**config.mk**
```make
export PLATFORM = ihp-sg13g2
export DESIGN_NAME = multicycle_ctrl
export DESIGN_NICKNAME = d
export VERILOG_FILES = /design/src/rtl/mips_pkg.sv /design/src/rtl/mips_alu_decode.sv /design/src/rtl/multicycle_ctrl.sv
export SDC_FILE = /design/constraint.sdc
export NUM_CORES = 1
export LEC_CHECK = 0
export ABC_AREA = 1
export ABC_CLOCK_PERIOD_IN_PS = 2800
export BUFFER_PORTS_ARGS = -buffer_cell sg13g2_buf_2
export CAP_MARGIN = 10
export CORE_AREA = 22 22 85 88
export CTS_CLUSTER_DIAMETER = 80
export DETAILED_ROUTE_END_ITERATION = 10
export DIE_AREA = 0 0 107 110
export PLACE_DENSITY = 0.78
export SYNTH_ARGS = -nofsm -noshare
export SYNTH_HDL_FRONTEND = slang
export SYNTH_SLANG_ARGS = --single-unit
```
**constraint.sdc**
```tcl
create_clock -name clk -period 2.8 [get_ports clk]
set_clock_uncertainty 0.1 [all_clocks]
set_input_delay 0.42 -clock clk [delete_from_list [all_inputs] [get_ports clk]]
set_output_delay 0.42 -clock clk [all_outputs]
set_load 0.02 [all_outputs]
```
**src/rtl/mips_pkg.sv**
```systemverilog
// rtl/mips_pkg.sv - shared opcodes, ALU codes, mux selects and controller state encoding
package mips_pkg;

  // Opcodes (IR[31:26])
  localparam logic [5:0] OP_RTYPE = 6'b000000;
  localparam logic [5:0] OP_BEQ   = 6'b000100;
  localparam logic [5:0] OP_BNE   = 6'b000101;
  localparam logic [5:0] OP_BLEZ  = 6'b000110;
  localparam logic [5:0] OP_BGTZ  = 6'b000111;
  localparam logic [5:0] OP_ADDI  = 6'b001000;
  localparam logic [5:0] OP_ADDIU = 6'b001001;
  localparam logic [5:0] OP_SLTI  = 6'b001010;
  localparam logic [5:0] OP_SLTIU = 6'b001011;
  localparam logic [5:0] OP_ANDI  = 6'b001100;
  localparam logic [5:0] OP_ORI   = 6'b001101;
  localparam logic [5:0] OP_XORI  = 6'b001110;
  localparam logic [5:0] OP_M19   = 6'b011001;
  localparam logic [5:0] OP_LB    = 6'b100000;
  localparam logic [5:0] OP_LH    = 6'b100001;
  localparam logic [5:0] OP_LW    = 6'b100011;
  localparam logic [5:0] OP_LBU   = 6'b100100;
  localparam logic [5:0] OP_LHU   = 6'b100101;
  localparam logic [5:0] OP_SB    = 6'b101000;
  localparam logic [5:0] OP_SH    = 6'b101001;
  localparam logic [5:0] OP_SW    = 6'b101011;

  // ALU function codes
  localparam logic [5:0] ALU_ADD  = 6'b100000;
  localparam logic [5:0] ALU_SUB  = 6'b100010;
  localparam logic [5:0] ALU_AND  = 6'b100100;
  localparam logic [5:0] ALU_OR   = 6'b100101;
  localparam logic [5:0] ALU_XOR  = 6'b100110;
  localparam logic [5:0] ALU_SLT  = 6'b101000;
  localparam logic [5:0] ALU_SLTU = 6'b101001;

  // ALU B-operand selects
  localparam logic [1:0] ALU_B_RT     = 2'b00;
  localparam logic [1:0] ALU_B_FOUR   = 2'b01;
  localparam logic [1:0] ALU_B_IMM    = 2'b10;
  localparam logic [1:0] ALU_B_IMM_SH = 2'b11;

  // Controller states
  localparam logic [3:0] S_FETCH    = 4'd0;
  localparam logic [3:0] S_DECODE   = 4'd1;
  localparam logic [3:0] S_EXEC_R   = 4'd2;
  localparam logic [3:0] S_EXEC_I   = 4'd3;
  localparam logic [3:0] S_MEM_ADDR = 4'd4;
  localparam logic [3:0] S_MEM_RD   = 4'd5;
  localparam logic [3:0] S_WB_MEM   = 4'd6;
  localparam logic [3:0] S_MEM_WR   = 4'd7;
  localparam logic [3:0] S_WB_ALU   = 4'd8;
  localparam logic [3:0] S_BRANCH   = 4'd9;

  // Full control word driven by the multi-cycle controller
  typedef struct packed {
    logic       pc_write;
    logic       pc_write_cond;
    logic       pc_src;
    logic [1:0] branch_type;
    logic       ir_write;
    logic       iord;
    logic       mem_read;
    logic       mem_write;
    logic       reg_dst;
    logic       mem_to_reg;
    logic       reg_write;
    logic       alu_src_a;
    logic [1:0] alu_src_b;
    logic [5:0] alu_select;
    logic       instr_done;
    logic       illegal_op;
    logic       bus_error;
  } ctrl_t;

  // Load/store opcodes all take the address-calculation path
  function automatic logic is_mem_op(input logic [5:0] op);
    return (op == OP_M19) || (op == OP_LB)  || (op == OP_LH) ||
           (op == OP_LW)  || (op == OP_LBU) || (op == OP_LHU) ||
           (op == OP_SB)  || (op == OP_SH)  || (op == OP_SW);
  endfunction

  // State following DECODE; FETCH means the opcode is unsupported
  function automatic logic [3:0] decode_target(input logic [5:0] op);
    if (op == OP_RTYPE)                    return S_EXEC_R;
    if (op >= OP_BEQ && op <= OP_BGTZ)     return S_BRANCH;
    if (op >= OP_ADDI && op <= OP_XORI)    return S_EXEC_I;
    if (is_mem_op(op))                     return S_MEM_ADDR;
    return S_FETCH;
  endfunction

endpackage

```
**src/rtl/mips_alu_decode.sv**
```systemverilog
// rtl/mips_alu_decode.sv - opcode/funct to ALU function code for the instruction's execute step
module mips_alu_decode
  import mips_pkg::*;
(
  input  logic [5:0] opcode_i,
  input  logic [5:0] funct_i,
  output logic [5:0] alu_select_o
);

  // R-type passes funct through, branches compare by subtraction, address/add forms use ADD
  always_comb begin
    alu_select_o = ALU_ADD;
    case (opcode_i)
      OP_RTYPE:                        alu_select_o = funct_i;
      OP_BEQ, OP_BNE, OP_BLEZ, OP_BGTZ: alu_select_o = ALU_SUB;
      OP_ADDI, OP_ADDIU:               alu_select_o = ALU_ADD;
      OP_SLTI:                         alu_select_o = ALU_SLT;
      OP_SLTIU:                        alu_select_o = ALU_SLTU;
      OP_ANDI:                         alu_select_o = ALU_AND;
      OP_ORI:                          alu_select_o = ALU_OR;
      OP_XORI:                         alu_select_o = ALU_XOR;
      default:                         alu_select_o = ALU_ADD;
    endcase
  end

endmodule

```
**src/rtl/multicycle_ctrl.sv**
```systemverilog
// rtl/multicycle_ctrl.sv - multi-cycle MIPS main control FSM with memory wait timeout
module multicycle_ctrl
  import mips_pkg::*;
#(
  parameter int MEM_TIMEOUT = 255,
  parameter int WAIT_W      = 8
) (
  input  logic       clk,
  input  logic       reset,
  input  logic [5:0] opcode_in,
  input  logic [5:0] funct_in,
  input  logic       mem_ready,
  output logic       pc_write,
  output logic       pc_write_cond,
  output logic       pc_src,
  output logic [1:0] branch_type,
  output logic       ir_write,
  output logic       iord,
  output logic       mem_read,
  output logic       mem_write,
  output logic       reg_dst,
  output logic       mem_to_reg,
  output logic       reg_write,
  output logic       alu_src_a,
  output logic [1:0] alu_src_b,
  output logic [5:0] alu_select,
  output logic       instr_done,
  output logic       illegal_op,
  output logic       bus_error
);

  logic [3:0]        state_q, state_d;
  logic [WAIT_W-1:0] wait_cnt_q, wait_cnt_d;
  logic [5:0]        instr_alu_sel;
  logic              at_limit;
  ctrl_t             ctrl, ctrl_out;

  mips_alu_decode u_alu_decode (
    .opcode_i     (opcode_in),
    .funct_i      (funct_in),
    .alu_select_o (instr_alu_sel)
  );

  // The current stalled cycle is the MEM_TIMEOUT-th one when the count of earlier stalls is MEM_TIMEOUT-1
  assign at_limit = (wait_cnt_q == WAIT_W'(MEM_TIMEOUT - 1));

  // Next state, wait counter and per-state control word
  always_comb begin
    ctrl       = '0;
    state_d    = state_q;
    wait_cnt_d = '0;
    case (state_q)
      S_FETCH: begin
        ctrl.mem_read   = 1'b1;
        ctrl.alu_src_b  = ALU_B_FOUR;
        ctrl.alu_select = ALU_ADD;
        if (mem_ready) begin
          ctrl.ir_write = 1'b1;
          ctrl.pc_write = 1'b1;
          state_d       = S_DECODE;
        end else if (at_limit) begin
          ctrl.bus_error = 1'b1;
          state_d        = S_FETCH;
        end else begin
          wait_cnt_d = wait_cnt_q + WAIT_W'(1);
        end
      end
      S_DECODE: begin
        ctrl.alu_src_b  = ALU_B_IMM_SH;
        ctrl.alu_select = ALU_ADD;
        state_d         = decode_target(opcode_in);
        ctrl.illegal_op = (decode_target(opcode_in) == S_FETCH);
      end
      S_EXEC_R: begin
        ctrl.alu_src_a  = 1'b1;
        ctrl.alu_src_b  = ALU_B_RT;
        ctrl.alu_select = instr_alu_sel;
        state_d         = S_WB_ALU;
      end
      S_EXEC_I: begin
        ctrl.alu_src_a  = 1'b1;
        ctrl.alu_src_b  = ALU_B_IMM;
        ctrl.alu_select = instr_alu_sel;
        state_d         = S_WB_ALU;
      end
      S_WB_ALU: begin
        ctrl.reg_write  = 1'b1;
        ctrl.reg_dst    = (opcode_in == OP_RTYPE);
        ctrl.instr_done = 1'b1;
        state_d         = S_FETCH;
      end
      S_MEM_ADDR: begin
        ctrl.alu_src_a  = 1'b1;
        ctrl.alu_src_b  = ALU_B_IMM;
        ctrl.alu_select = ALU_ADD;
        state_d         = opcode_in[3] ? S_MEM_WR : S_MEM_RD;
      end
      S_MEM_RD: begin
        ctrl.mem_read = 1'b1;
        ctrl.iord     = 1'b1;
        if (mem_ready) begin
          state_d = S_WB_MEM;
        end else if (at_limit) begin
          ctrl.bus_error = 1'b1;
          state_d        = S_FETCH;
        end else begin
          wait_cnt_d = wait_cnt_q + WAIT_W'(1);
        end
      end
      S_WB_MEM: begin
        ctrl.reg_write  = 1'b1;
        ctrl.mem_to_reg = 1'b1;
        ctrl.instr_done = 1'b1;
        state_d         = S_FETCH;
      end
      S_MEM_WR: begin
        ctrl.mem_write = 1'b1;
        ctrl.iord      = 1'b1;
        if (mem_ready) begin
          ctrl.instr_done = 1'b1;
          state_d         = S_FETCH;
        end else if (at_limit) begin
          ctrl.bus_error = 1'b1;
          state_d        = S_FETCH;
        end else begin
          wait_cnt_d = wait_cnt_q + WAIT_W'(1);
        end
      end
      S_BRANCH: begin
        ctrl.alu_src_a     = 1'b1;
        ctrl.alu_src_b     = ALU_B_RT;
        ctrl.alu_select    = instr_alu_sel;
        ctrl.pc_write_cond = 1'b1;
        ctrl.pc_src        = 1'b1;
        ctrl.branch_type   = opcode_in[1:0];
        ctrl.instr_done    = 1'b1;
        state_d            = S_FETCH;
      end
      default: state_d = S_FETCH;
    endcase
  end

  // All outputs are forced low while reset is held so nothing writes or retires
  always_comb begin
    ctrl_out = reset ? '0 : ctrl;
  end

  assign pc_write      = ctrl_out.pc_write;
  assign pc_write_cond = ctrl_out.pc_write_cond;
  assign pc_src        = ctrl_out.pc_src;
  assign branch_type   = ctrl_out.branch_type;
  assign ir_write      = ctrl_out.ir_write;
  assign iord          = ctrl_out.iord;
  assign mem_read      = ctrl_out.mem_read;
  assign mem_write     = ctrl_out.mem_write;
  assign reg_dst       = ctrl_out.reg_dst;
  assign mem_to_reg    = ctrl_out.mem_to_reg;
  assign reg_write     = ctrl_out.reg_write;
  assign alu_src_a     = ctrl_out.alu_src_a;
  assign alu_src_b     = ctrl_out.alu_src_b;
  assign alu_select    = ctrl_out.alu_select;
  assign instr_done    = ctrl_out.instr_done;
  assign illegal_op    = ctrl_out.illegal_op;
  assign bus_error     = ctrl_out.bus_error;

  // State register and wait counter
  always_ff @(posedge clk) begin
    if (reset) begin
      state_q    <= S_FETCH;
      wait_cnt_q <= '0;
    end else begin
      state_q    <= state_d;
      wait_cnt_q <= wait_cnt_d;
    end
  end

endmodule

```
==> results of run 1 <==
critical path, delay by kind of cell:
| kind | cells | cell delay, ps |
|---|---|---|
| buffers and inverters | 3 | 300 |
| AO/OA/AOI/OAI | 2 | 260 |
| AND/OR/NAND/NOR | 2 | 350 |
layout make-up:
class / count / area [sq um] / area share, %
Multi-Input combinational cell: 120 / 1060 / 47.4
Sequential cell: 12 / 588 / 26.4
Timing Repair Buffer: 38 / 345 / 15.5
Inverter: 22 / 127 / 5.70
Tie cell: 12 / 87.1 / 3.91
Clock buffer: 3 / 27.2 / 1.22
layer usage:
layer	wire length, um	global-route usage [%]
Metal5	0	0
Metal4	35	0
Metal3	1550	6.11
Metal2	2360	12.7
registers in the layout (all words and copies together), names as in the netlist:
register / cells
wait_cnt_q: 8
state_q: 4
path summary, 6_finish.rpt:
| path | start | endpoint | slack [ps] | depth (start not counted) |
|---|---|---|---|---|
| worst max-delay path | reset | alu_select[1] | 960 | 7 |
| worst min-delay path | wait_cnt_q[0] | wait_cnt_q[0] | 190 | 1 |
| worst max register to register | state_q[1] | wait_cnt_q[3] | 1390 | 6 |
| worst min register to register | wait_cnt_q[0] | wait_cnt_q[0] | 190 | 1 |
layout by cell type (no fill, tap or decap):
master / n
a21oi_1: 7
nand4_1: 4
and2_1: 3
buf_2: 41
inv_4: 1
nand2b_1: 5
nor2b_1: 4
o21ai_1: 6
nor3_1: 3
inv_2: 1
nor2_1: 32
tiehi: 12
a21oi_2: 1
a22oi_1: 2
nor4_1: 1
nor3_2: 6
nand3b_1: 2
inv_1: 20
dfrbpq_1: 12
nand2_1: 30
nand3_1: 9
nor2_2: 4
and3_1: 1
report_power, final:
group | internal (uW) | switching (uW)
Combinational | 18.6 | 32.2
Sequential | 234 | 2.84
Clock | 21.5 | 34.4
stage by stage:
step	cells	area (sq um)	utilization (%)	power, uW
detailed placement	204	2200	54.5	292
global route	207	2230	55.2	356
floorplan	169	1890	-	272
global placement	204	2200	54.5	292
finish	207	2230	55.2	344
CTS	207	2230	55.2	345
cells by family (layout without fill, tap and decap cells):
logic type | after synthesis | after routing
AOI/OAI and AO/OA | 16 | 16
buffers and inverters | 25 | 63
other | 1 | 12
and+or+nand+nor | 104 | 104
DFF | 12 | 12
==> metrics.yaml, run 1 <==
yosys:
  synth_comb_area_leader: "simple AND/OR/NAND/NOR gates"
  ys_seq_area_share_pct: 32.5
  synth_compound_area_share_pct: 8.53
  synth.avg_cell_area_sq_um: 11.4
  synth_seq_cells: 12
  synthTopCellsByArea: "dfrbpq_1, nor2_1, nand2_1, inv_1, nor3_2"
  syn_inst: 158
  netlist.area_leader.share_pct: 32.5
  yosys.cell_types.count: 24
  yosys-top-cells-count: "nor2_1, nand2_1, inv_1"
  syn-cell-area_sq_mm: 0.00181
  synth_largest_area_cell: "dfrbpq_1"
  yosysMostFrequentCell: "nor2_1"
  post_synth_xor_area_fraction_pct: 0
  yosys.area_share.simple_pct: 49.9
  yosys_warnings: 1
  ys.flop_type: "dfrbpq_1"
  synthMuxAreaShare_pct: 0
sta:
  drv_fanout: 0
  slew_viol_final: 0
  worst_pin_slew_ps: 430
  rsz0062_at_grt: "no"
  fin_setup_tns_ps: 0
  post-route-min-period_ps: 1840
  slew_headroom_pct: 82.8
  fmax_mhz: 545
  worst_slack_ps: 964
  setup_viol: 0
  whs_ps: 191
  hold_viol: 0
  finalCritPeriodShare_pct: 65.6
routing:
  postRouteAntennaNets: 0
  drtPass1Iterations: 4
  routed_wl_um: 3940
  viasPerCell: 5.10
  drt-initial-drc-count: 39
  drc: 0
  vias: 1055
  avgRoutedWirePerCell_um: 19.1
floorplan:
  die-area_sq_mm: 0.0118
  dieHeight_um: 110
  rows: 17
  io-pin-count: 39
  tapCellCount: 0
  core_sq_mm: 0.00404
  start_util_pct: 44.7
  fp.dieW_um: 107
grt:
  grt_pass1_vias: 1002
  grt_max_degree: 9
  grt_pass1_wl_um: 5850
  grt_util_all_layers_pct: 4.52
  antenna_found_initial: 0
  grt_overflow: 0
placed_design:
  pre_cts_ws_ps: 979
  dp_hpwl_um: 3390
  gp_congestion: 0.483
  port_buffers: 38
worst_hold_path:
  hp-class: "reg2reg"
cts:
  cts.clk_slew.worst_paths_ps: 70
  cts_tree: "built"
  insertion_delay_ps: 170
  postCtsSetupBuffers: 0
  htreeDepth: 1
  hold_buffers: 0
  cts.sinks: 12
  cts_made_buffers: 3
  root_buffer: "buf_2"
  cts_buffer_depth: 2
  cts.repair.resized: 0
final_layout:
  nets: 224
  diodes: 0
  fillers: 268
  area_growth_pct: 23.4
  drive_above_1_share_pct: 26.1
worst_setup_path:
  arrival_ps: 1320
  critPathMaxFanout: 6
  critPathMostFrequentCell: "buf_2"
  criticalPathCategory: "in2out"
  cp_data_required_time_ps: 2280
  startpoint_type: "primary input"
  slowest_delay_ps: 270
  crit_path_top_delay_cell: "nand4_1"
  cp_cell_sequence: "buf_2 > nor2_2 > nand4_1 > o21ai_1 > inv_2 > a21oi_1 > buf_2"
  endpoint_kind: "output pin"
power:
  ir_worst_vdd_v: 0.00154
  cellPowerDensity_mw_per_mm2: 154
  power.leakage_uw: 0.117
outcome:
  status: "completed"
job:
  max_cap_viol_count: 0
No activity file was read; power rests on OpenSTA's default activity.
==> run 2, diff against run 1 <==
--- a/config.mk
+++ b/config.mk
@@ -6,7 +6,7 @@
 export NUM_CORES = 1
 export LEC_CHECK = 0
 export ABC_AREA = 1
-export ABC_CLOCK_PERIOD_IN_PS = 2800
+export ABC_CLOCK_PERIOD_IN_PS = 1900
 export BUFFER_PORTS_ARGS = -buffer_cell sg13g2_buf_2
 export CAP_MARGIN = 10
 export CORE_AREA = 22 22 85 88
==> constraint.sdc (replaced) <==
create_clock -name clk -period 1.9 [get_ports clk]
set_clock_uncertainty 0.1 [all_clocks]
set_input_delay 0.285 -clock clk [delete_from_list [all_inputs] [get_ports clk]]
set_output_delay 0.285 -clock clk [all_outputs]
set_load 0.02 [all_outputs]
==> metrics.yaml, run 2 (same netlist as run 1, synthesis figures left out) <==
power:
  ir_worst_vdd_v: 0.00198
  power.leakage_uw: 0.114
  total_power_uw: 507
  cellPowerDensity_mw_per_mm2: 226
cts:
  root_buffer: "buf_2"
  postCtsSetupBuffers: 0
  htreeDepth: 1
  cts.sinks: 12
  cts_buffer_depth: 2
  cts.clk_slew.worst_paths_ps: 70
  cts.repair.resized: 0
  cts_made_buffers: 3
  hold_buffers: 0
  insertion_delay_ps: 170
  cts_tree: "built"
grt:
  grt_overflow: 0
  antenna_found_initial: 0
  grt_pass1_wl_um: 6390
  grt_max_degree: 9
  grt_util_all_layers_pct: 4.84
  grt_pass1_vias: 1100
sta:
  fmax_mhz: 652
  worst_pin_slew_ps: 228
  rsz0062_at_grt: "no"
  hold_viol: 0
  fin_setup_tns_ps: 0
  slew_headroom_pct: 90.9
  post-route-min-period_ps: 1530
  slew_viol_final: 0
  worst_slack_ps: 367
  finalCritPeriodShare_pct: 80.7
  setup_viol: 0
  drv_fanout: 0
routing:
  viasPerCell: 5.11
  vias: 1067
  drc: 0
  drtPass1Iterations: 4
  postRouteAntennaNets: 0
  drt-initial-drc-count: 74
  avgRoutedWirePerCell_um: 19.2
  routed_wl_um: 4000
final_layout:
  drive_above_1_share_pct: 25.8
  largest_reg_flops: 8
  diodes: 0
  regMostFlops: "wait_cnt_q"
  final_common_cell: "buf_2"
  nets: 226
  utilization_pct: 55.5
  mostFrequentLayoutCells: "buf_2, nor2_1, nand2_1"
  reg.largest.list: "wait_cnt_q: 8 flops, state_q: 4 flops"
  fin_cells: 209
  area_growth_pct: 24.2
floorplan:
  core_sq_mm: 0.00404
  io-pin-count: 39
  fp.dieW_um: 107
  dieHeight_um: 110
  tapCellCount: 0
  die-area_sq_mm: 0.0118
  start_util_pct: 44.7
  rows: 17
worst_setup_path:
  arrival_ps: 1150
  critPathMaxFanout: 8
  r2r_slack_ps: 630
  r2r_cells: 6
  startpoint_type: "flip-flop"
  criticalPathCategory: "reg2out"
  endpoint_kind: "output pin"
  cp_data_required_time_ps: 1510
  startpoint: "state_q[1]"
  regToRegStartpoint: "state_q[2]"
  r2r-end: "wait_cnt_q[5]"
outcome:
  status: "completed"
worst_hold_path:
  hp-class: "reg2reg"
  hp-start: "wait_cnt_q[0]"
  min_to: "wait_cnt_q[0]"
  whs_path_depth: 1
placed_design:
  port_buffers: 38
  dp_cells: 206
  dp_hpwl_um: 3440
  gp_congestion: 0.482
  pre_cts_ws_ps: 434
job:
  max_cap_viol_count: 0
run 2: cell types whose count changed in the layout (fill, tap and decap cells not counted), sizes merged:
cell	delta
buf	+2
run 2: worst max-delay path by stage:
stage	cells after the start	end	slack (ps)
finish	7	alu_select[3]	370
global placement	7	alu_select[0]	450
global route	7	alu_select[3]	240
CTS	7	alu_select[3]	360
detailed placement	7	alu_select[0]	430
floorplan	5	pc_write	600
run 2: area by class of cell:
cell class / instances / area [sq um]
tie: 12 / 87.1
timing repair buffer: 40 / 359
clock buffer: 3 / 27.2
fill: 274 / 1800
sequential: 12 / 588
multi-input combinational: 120 / 1060
inverter: 22 / 127
run 2: where the power goes:
group	switching [uW]	total (uW)	internal, uW
Clock	50.1	81.8	31.6
Combinational	48.3	76.2	27.9
Sequential	4.10	349	345
Total	103	507	405
run 2: per-layer routing:
metal	part of all wire (%)	global-route usage (%)	vias to the layer above	wire, um
Metal4	1.6	0	0	65
Metal2	59	13.1	448	2350
Metal3	40	6.94	18	1590
Metal1	-	-	601	-
Metal5	0	0	-	0
run 2: per-stage QoR:
stage | cell area [sq um] | hold slack (ps)
after floorplan | 1890 | 158
after global placement | 2220 | 176
after detailed placement | 2220 | 179
after CTS | 2240 | 198
after global routing | 2240 | 228
final | 2240 | 191
run 2: critical path: stages (launching register included):
cell and delay (ps):
dfrbpq_1 270, nor2_2 100, nand4_1 100, buf_1 130, o21ai_1 100, inv_2 80, a21oi_1 80, buf_2 120
==> run 3, diff against run 2 <==
--- a/config.mk
+++ b/config.mk
@@ -6,14 +6,14 @@
 export NUM_CORES = 1
 export LEC_CHECK = 0
 export ABC_AREA = 1
-export ABC_CLOCK_PERIOD_IN_PS = 1900
+export ABC_CLOCK_PERIOD_IN_PS = 1300
 export BUFFER_PORTS_ARGS = -buffer_cell sg13g2_buf_2
 export CAP_MARGIN = 10
-export CORE_AREA = 22 22 85 88
+export CORE_MARGIN = 22
+export CORE_UTILIZATION = 46
 export CTS_CLUSTER_DIAMETER = 80
 export DETAILED_ROUTE_END_ITERATION = 10
-export DIE_AREA = 0 0 107 110
-export PLACE_DENSITY = 0.78
+export PLACE_DENSITY = 0.8
 export SYNTH_ARGS = -nofsm -noshare
 export SYNTH_HDL_FRONTEND = slang
 export SYNTH_SLANG_ARGS = --single-unit
==> constraint.sdc (replaced) <==
create_clock -name clk -period 1.3 [get_ports clk]
set_clock_uncertainty 0.1 [all_clocks]
set_input_delay 0.195 -clock clk [delete_from_list [all_inputs] [get_ports clk]]
set_output_delay 0.195 -clock clk [all_outputs]
set_load 0.02 [all_outputs]
==> metrics.yaml, run 3 (same netlist as run 1, synthesis figures left out) <==
outcome:
  status: "finished with violations"
  failed_checks: "negative setup slack"
placed_design:
  port_buffers: 38
  pre_cts_ws_ps: 81.3
  gp_congestion: 0.544
  placed_area_sq_mm: 0.00223
  dp_cells: 208
  dp_hpwl_um: 3430
sta:
  post-route-min-period_ps: 1340
  hold_viol: 0
  fmax_mhz: 745
  drv_fanout: 0
  slew_viol_final: 0
  slew_headroom_pct: 93.2
  setup_viol: 6
  finalCritPeriodShare_pct: 103
  worst_pin_slew_ps: 172
  worst_slack_ps: -42.3
  rsz0062_at_grt: "yes"
worst_setup_path:
  r2r_cells: 8
  criticalPathCategory: "reg2out"
  cp_data_required_time_ps: 1000
  regToRegStartpoint: "state_q[3]"
  endpoint_kind: "output pin"
  r2r_slack_ps: 80
  critPathMaxFanout: 5
  r2r-end: "wait_cnt_q[1]"
  startpoint_type: "flip-flop"
  arrival_ps: 1050
routing:
  routed_wl_um: 4300
  vias: 1170
  postRouteAntennaNets: 0
  drt-initial-drc-count: 59
  avgRoutedWirePerCell_um: 19.4
  viasPerCell: 5.27
  metal4_length_um: 171
  wl_metal3_um: 1790
  drc: 0
  drtPass1Iterations: 4
  drt-metal2-wl_um: 2340
final_layout:
  final_common_cell: "buf_2"
  fin_cells: 222
  nets: 239
  mostFrequentLayoutCells: "buf_2, nor2_1, nand2_1"
  area_growth_pct: 35.9
  reg.largest.list: "wait_cnt_q: 8 flops, state_q: 4 flops"
  largest_reg_flops: 8
  postLayoutCellArea_sq_mm: 0.00246
  diodes: 0
  regMostFlops: "wait_cnt_q"
  utilization_pct: 65.1
  drive_above_1_share_pct: 34.2
worst_hold_path:
  whs_path_depth: 1
  min_to: "wait_cnt_q[0]"
  hp-class: "reg2reg"
  hp-start: "wait_cnt_q[0]"
cts:
  cts_made_buffers: 3
  insertion_delay_ps: 160
  cts_tree: "built"
  htreeDepth: 1
  cts.sinks: 12
  hold_buffers: 0
  cts.clk_slew.worst_paths_ps: 60
  root_buffer: "buf_2"
  cts_buffer_depth: 2
grt:
  grt_util_all_layers_pct: 5.15
  grt_overflow: 0
  grt_pass1_vias: 1162
  grt_pass1_wl_um: 6530
  grt_max_degree: 9
  antenna_found_initial: 0
power:
  ir_worst_vdd_v: 0.00460
  power.leakage_uw: 0.0916
  cellPowerDensity_mw_per_mm2: 308
floorplan:
  core_sq_mm: 0.00377
  tapCellCount: 0
  start_util_pct: 47.9
  die-area_sq_mm: 0.0114
  fp.dieW_um: 107
  io-pin-count: 39
  rows: 16
  dieHeight_um: 107
job:
  max_cap_viol_count: 0
[run 3: cell types whose count changed in the layout (fill, tap and decap cells not counted), moves of 2 or more]
cell	before	now
buf_8	0	3
buf_1	2	12
nand2_1	30	26
nor3_1	3	1
nand2_2	0	4
nor2_1	32	27
nor3_2	6	8
dfrbpq_1	12	8
nor2_2	4	9
a21oi_2	1	3
dfrbpq_2	0	4
a21oi_1	7	5
[run 3: layer usage]
layer	part of all wire [%]	up-vias	global-route usage, %
Metal1	-	632	-
Metal2	54	497	13.6
Metal3	42	41	7.80
Metal4	4.0	0	0
Metal5	0	-	0
[run 3: critical path: stages (launching register included)]
cell and delay (ps):
dfrbpq_2 210, nor2_2 80, nand4_1 170, o21ai_1 130, inv_2 100, nor2_1 80, buf_2 110
[run 3: stage by stage]
step | total power [uW] | TNS, ps | hold WS [ps]
floorplan | 587 | 0 | 158
finish | 756 | -157 | 198
global placement | 631 | 0 | 173
detailed placement | 633 | 0 | 175
CTS | 747 | 0 | 201
global route | 784 | -1040 | 224
[run 3: cell type report]
cell class,count,area (sq um)
fillers,224,1320
multi-input cells,120,1120
flip-flops and latches,12,595
repair buffers,53,503
inverters,22,129
tie cells,12,87.1
clock buffers,3,27.2
[run 3: power breakdown]
part	total (uW)	switching [uW]	internal, uW
logic	127	79.1	48.2
clock network	115	69.3	46.1
registers	513	6.23	507
total	756	155	601
[run 3: worst max-delay path by stage]
stage                       startpoint            end  slack [ps]  cells past startpoint
final                       state_q[1]  alu_select[0]         -40                      6
after global routing        state_q[1]  alu_select[2]        -120                      6
after CTS                   state_q[1]  alu_select[3]           2                      6
after detailed placement  opcode_in[1]  alu_select[5]          80                      7
after global placement    opcode_in[1]  alu_select[5]         120                      7
after floorplan             state_q[2]     instr_done          90                      4
[run 3: timing repair]
| item | CTS | global route |
|---|---|---|
| setup endpoints to repair | 12 | 15 |
| resized for setup | 4 | 19 |
| pin swaps | 2 | 2 |
| setup buffers | 5 | 6 |
| endpoints found under the hold margin | 0 | 0 |
| gates cloned | 0 | 0 |
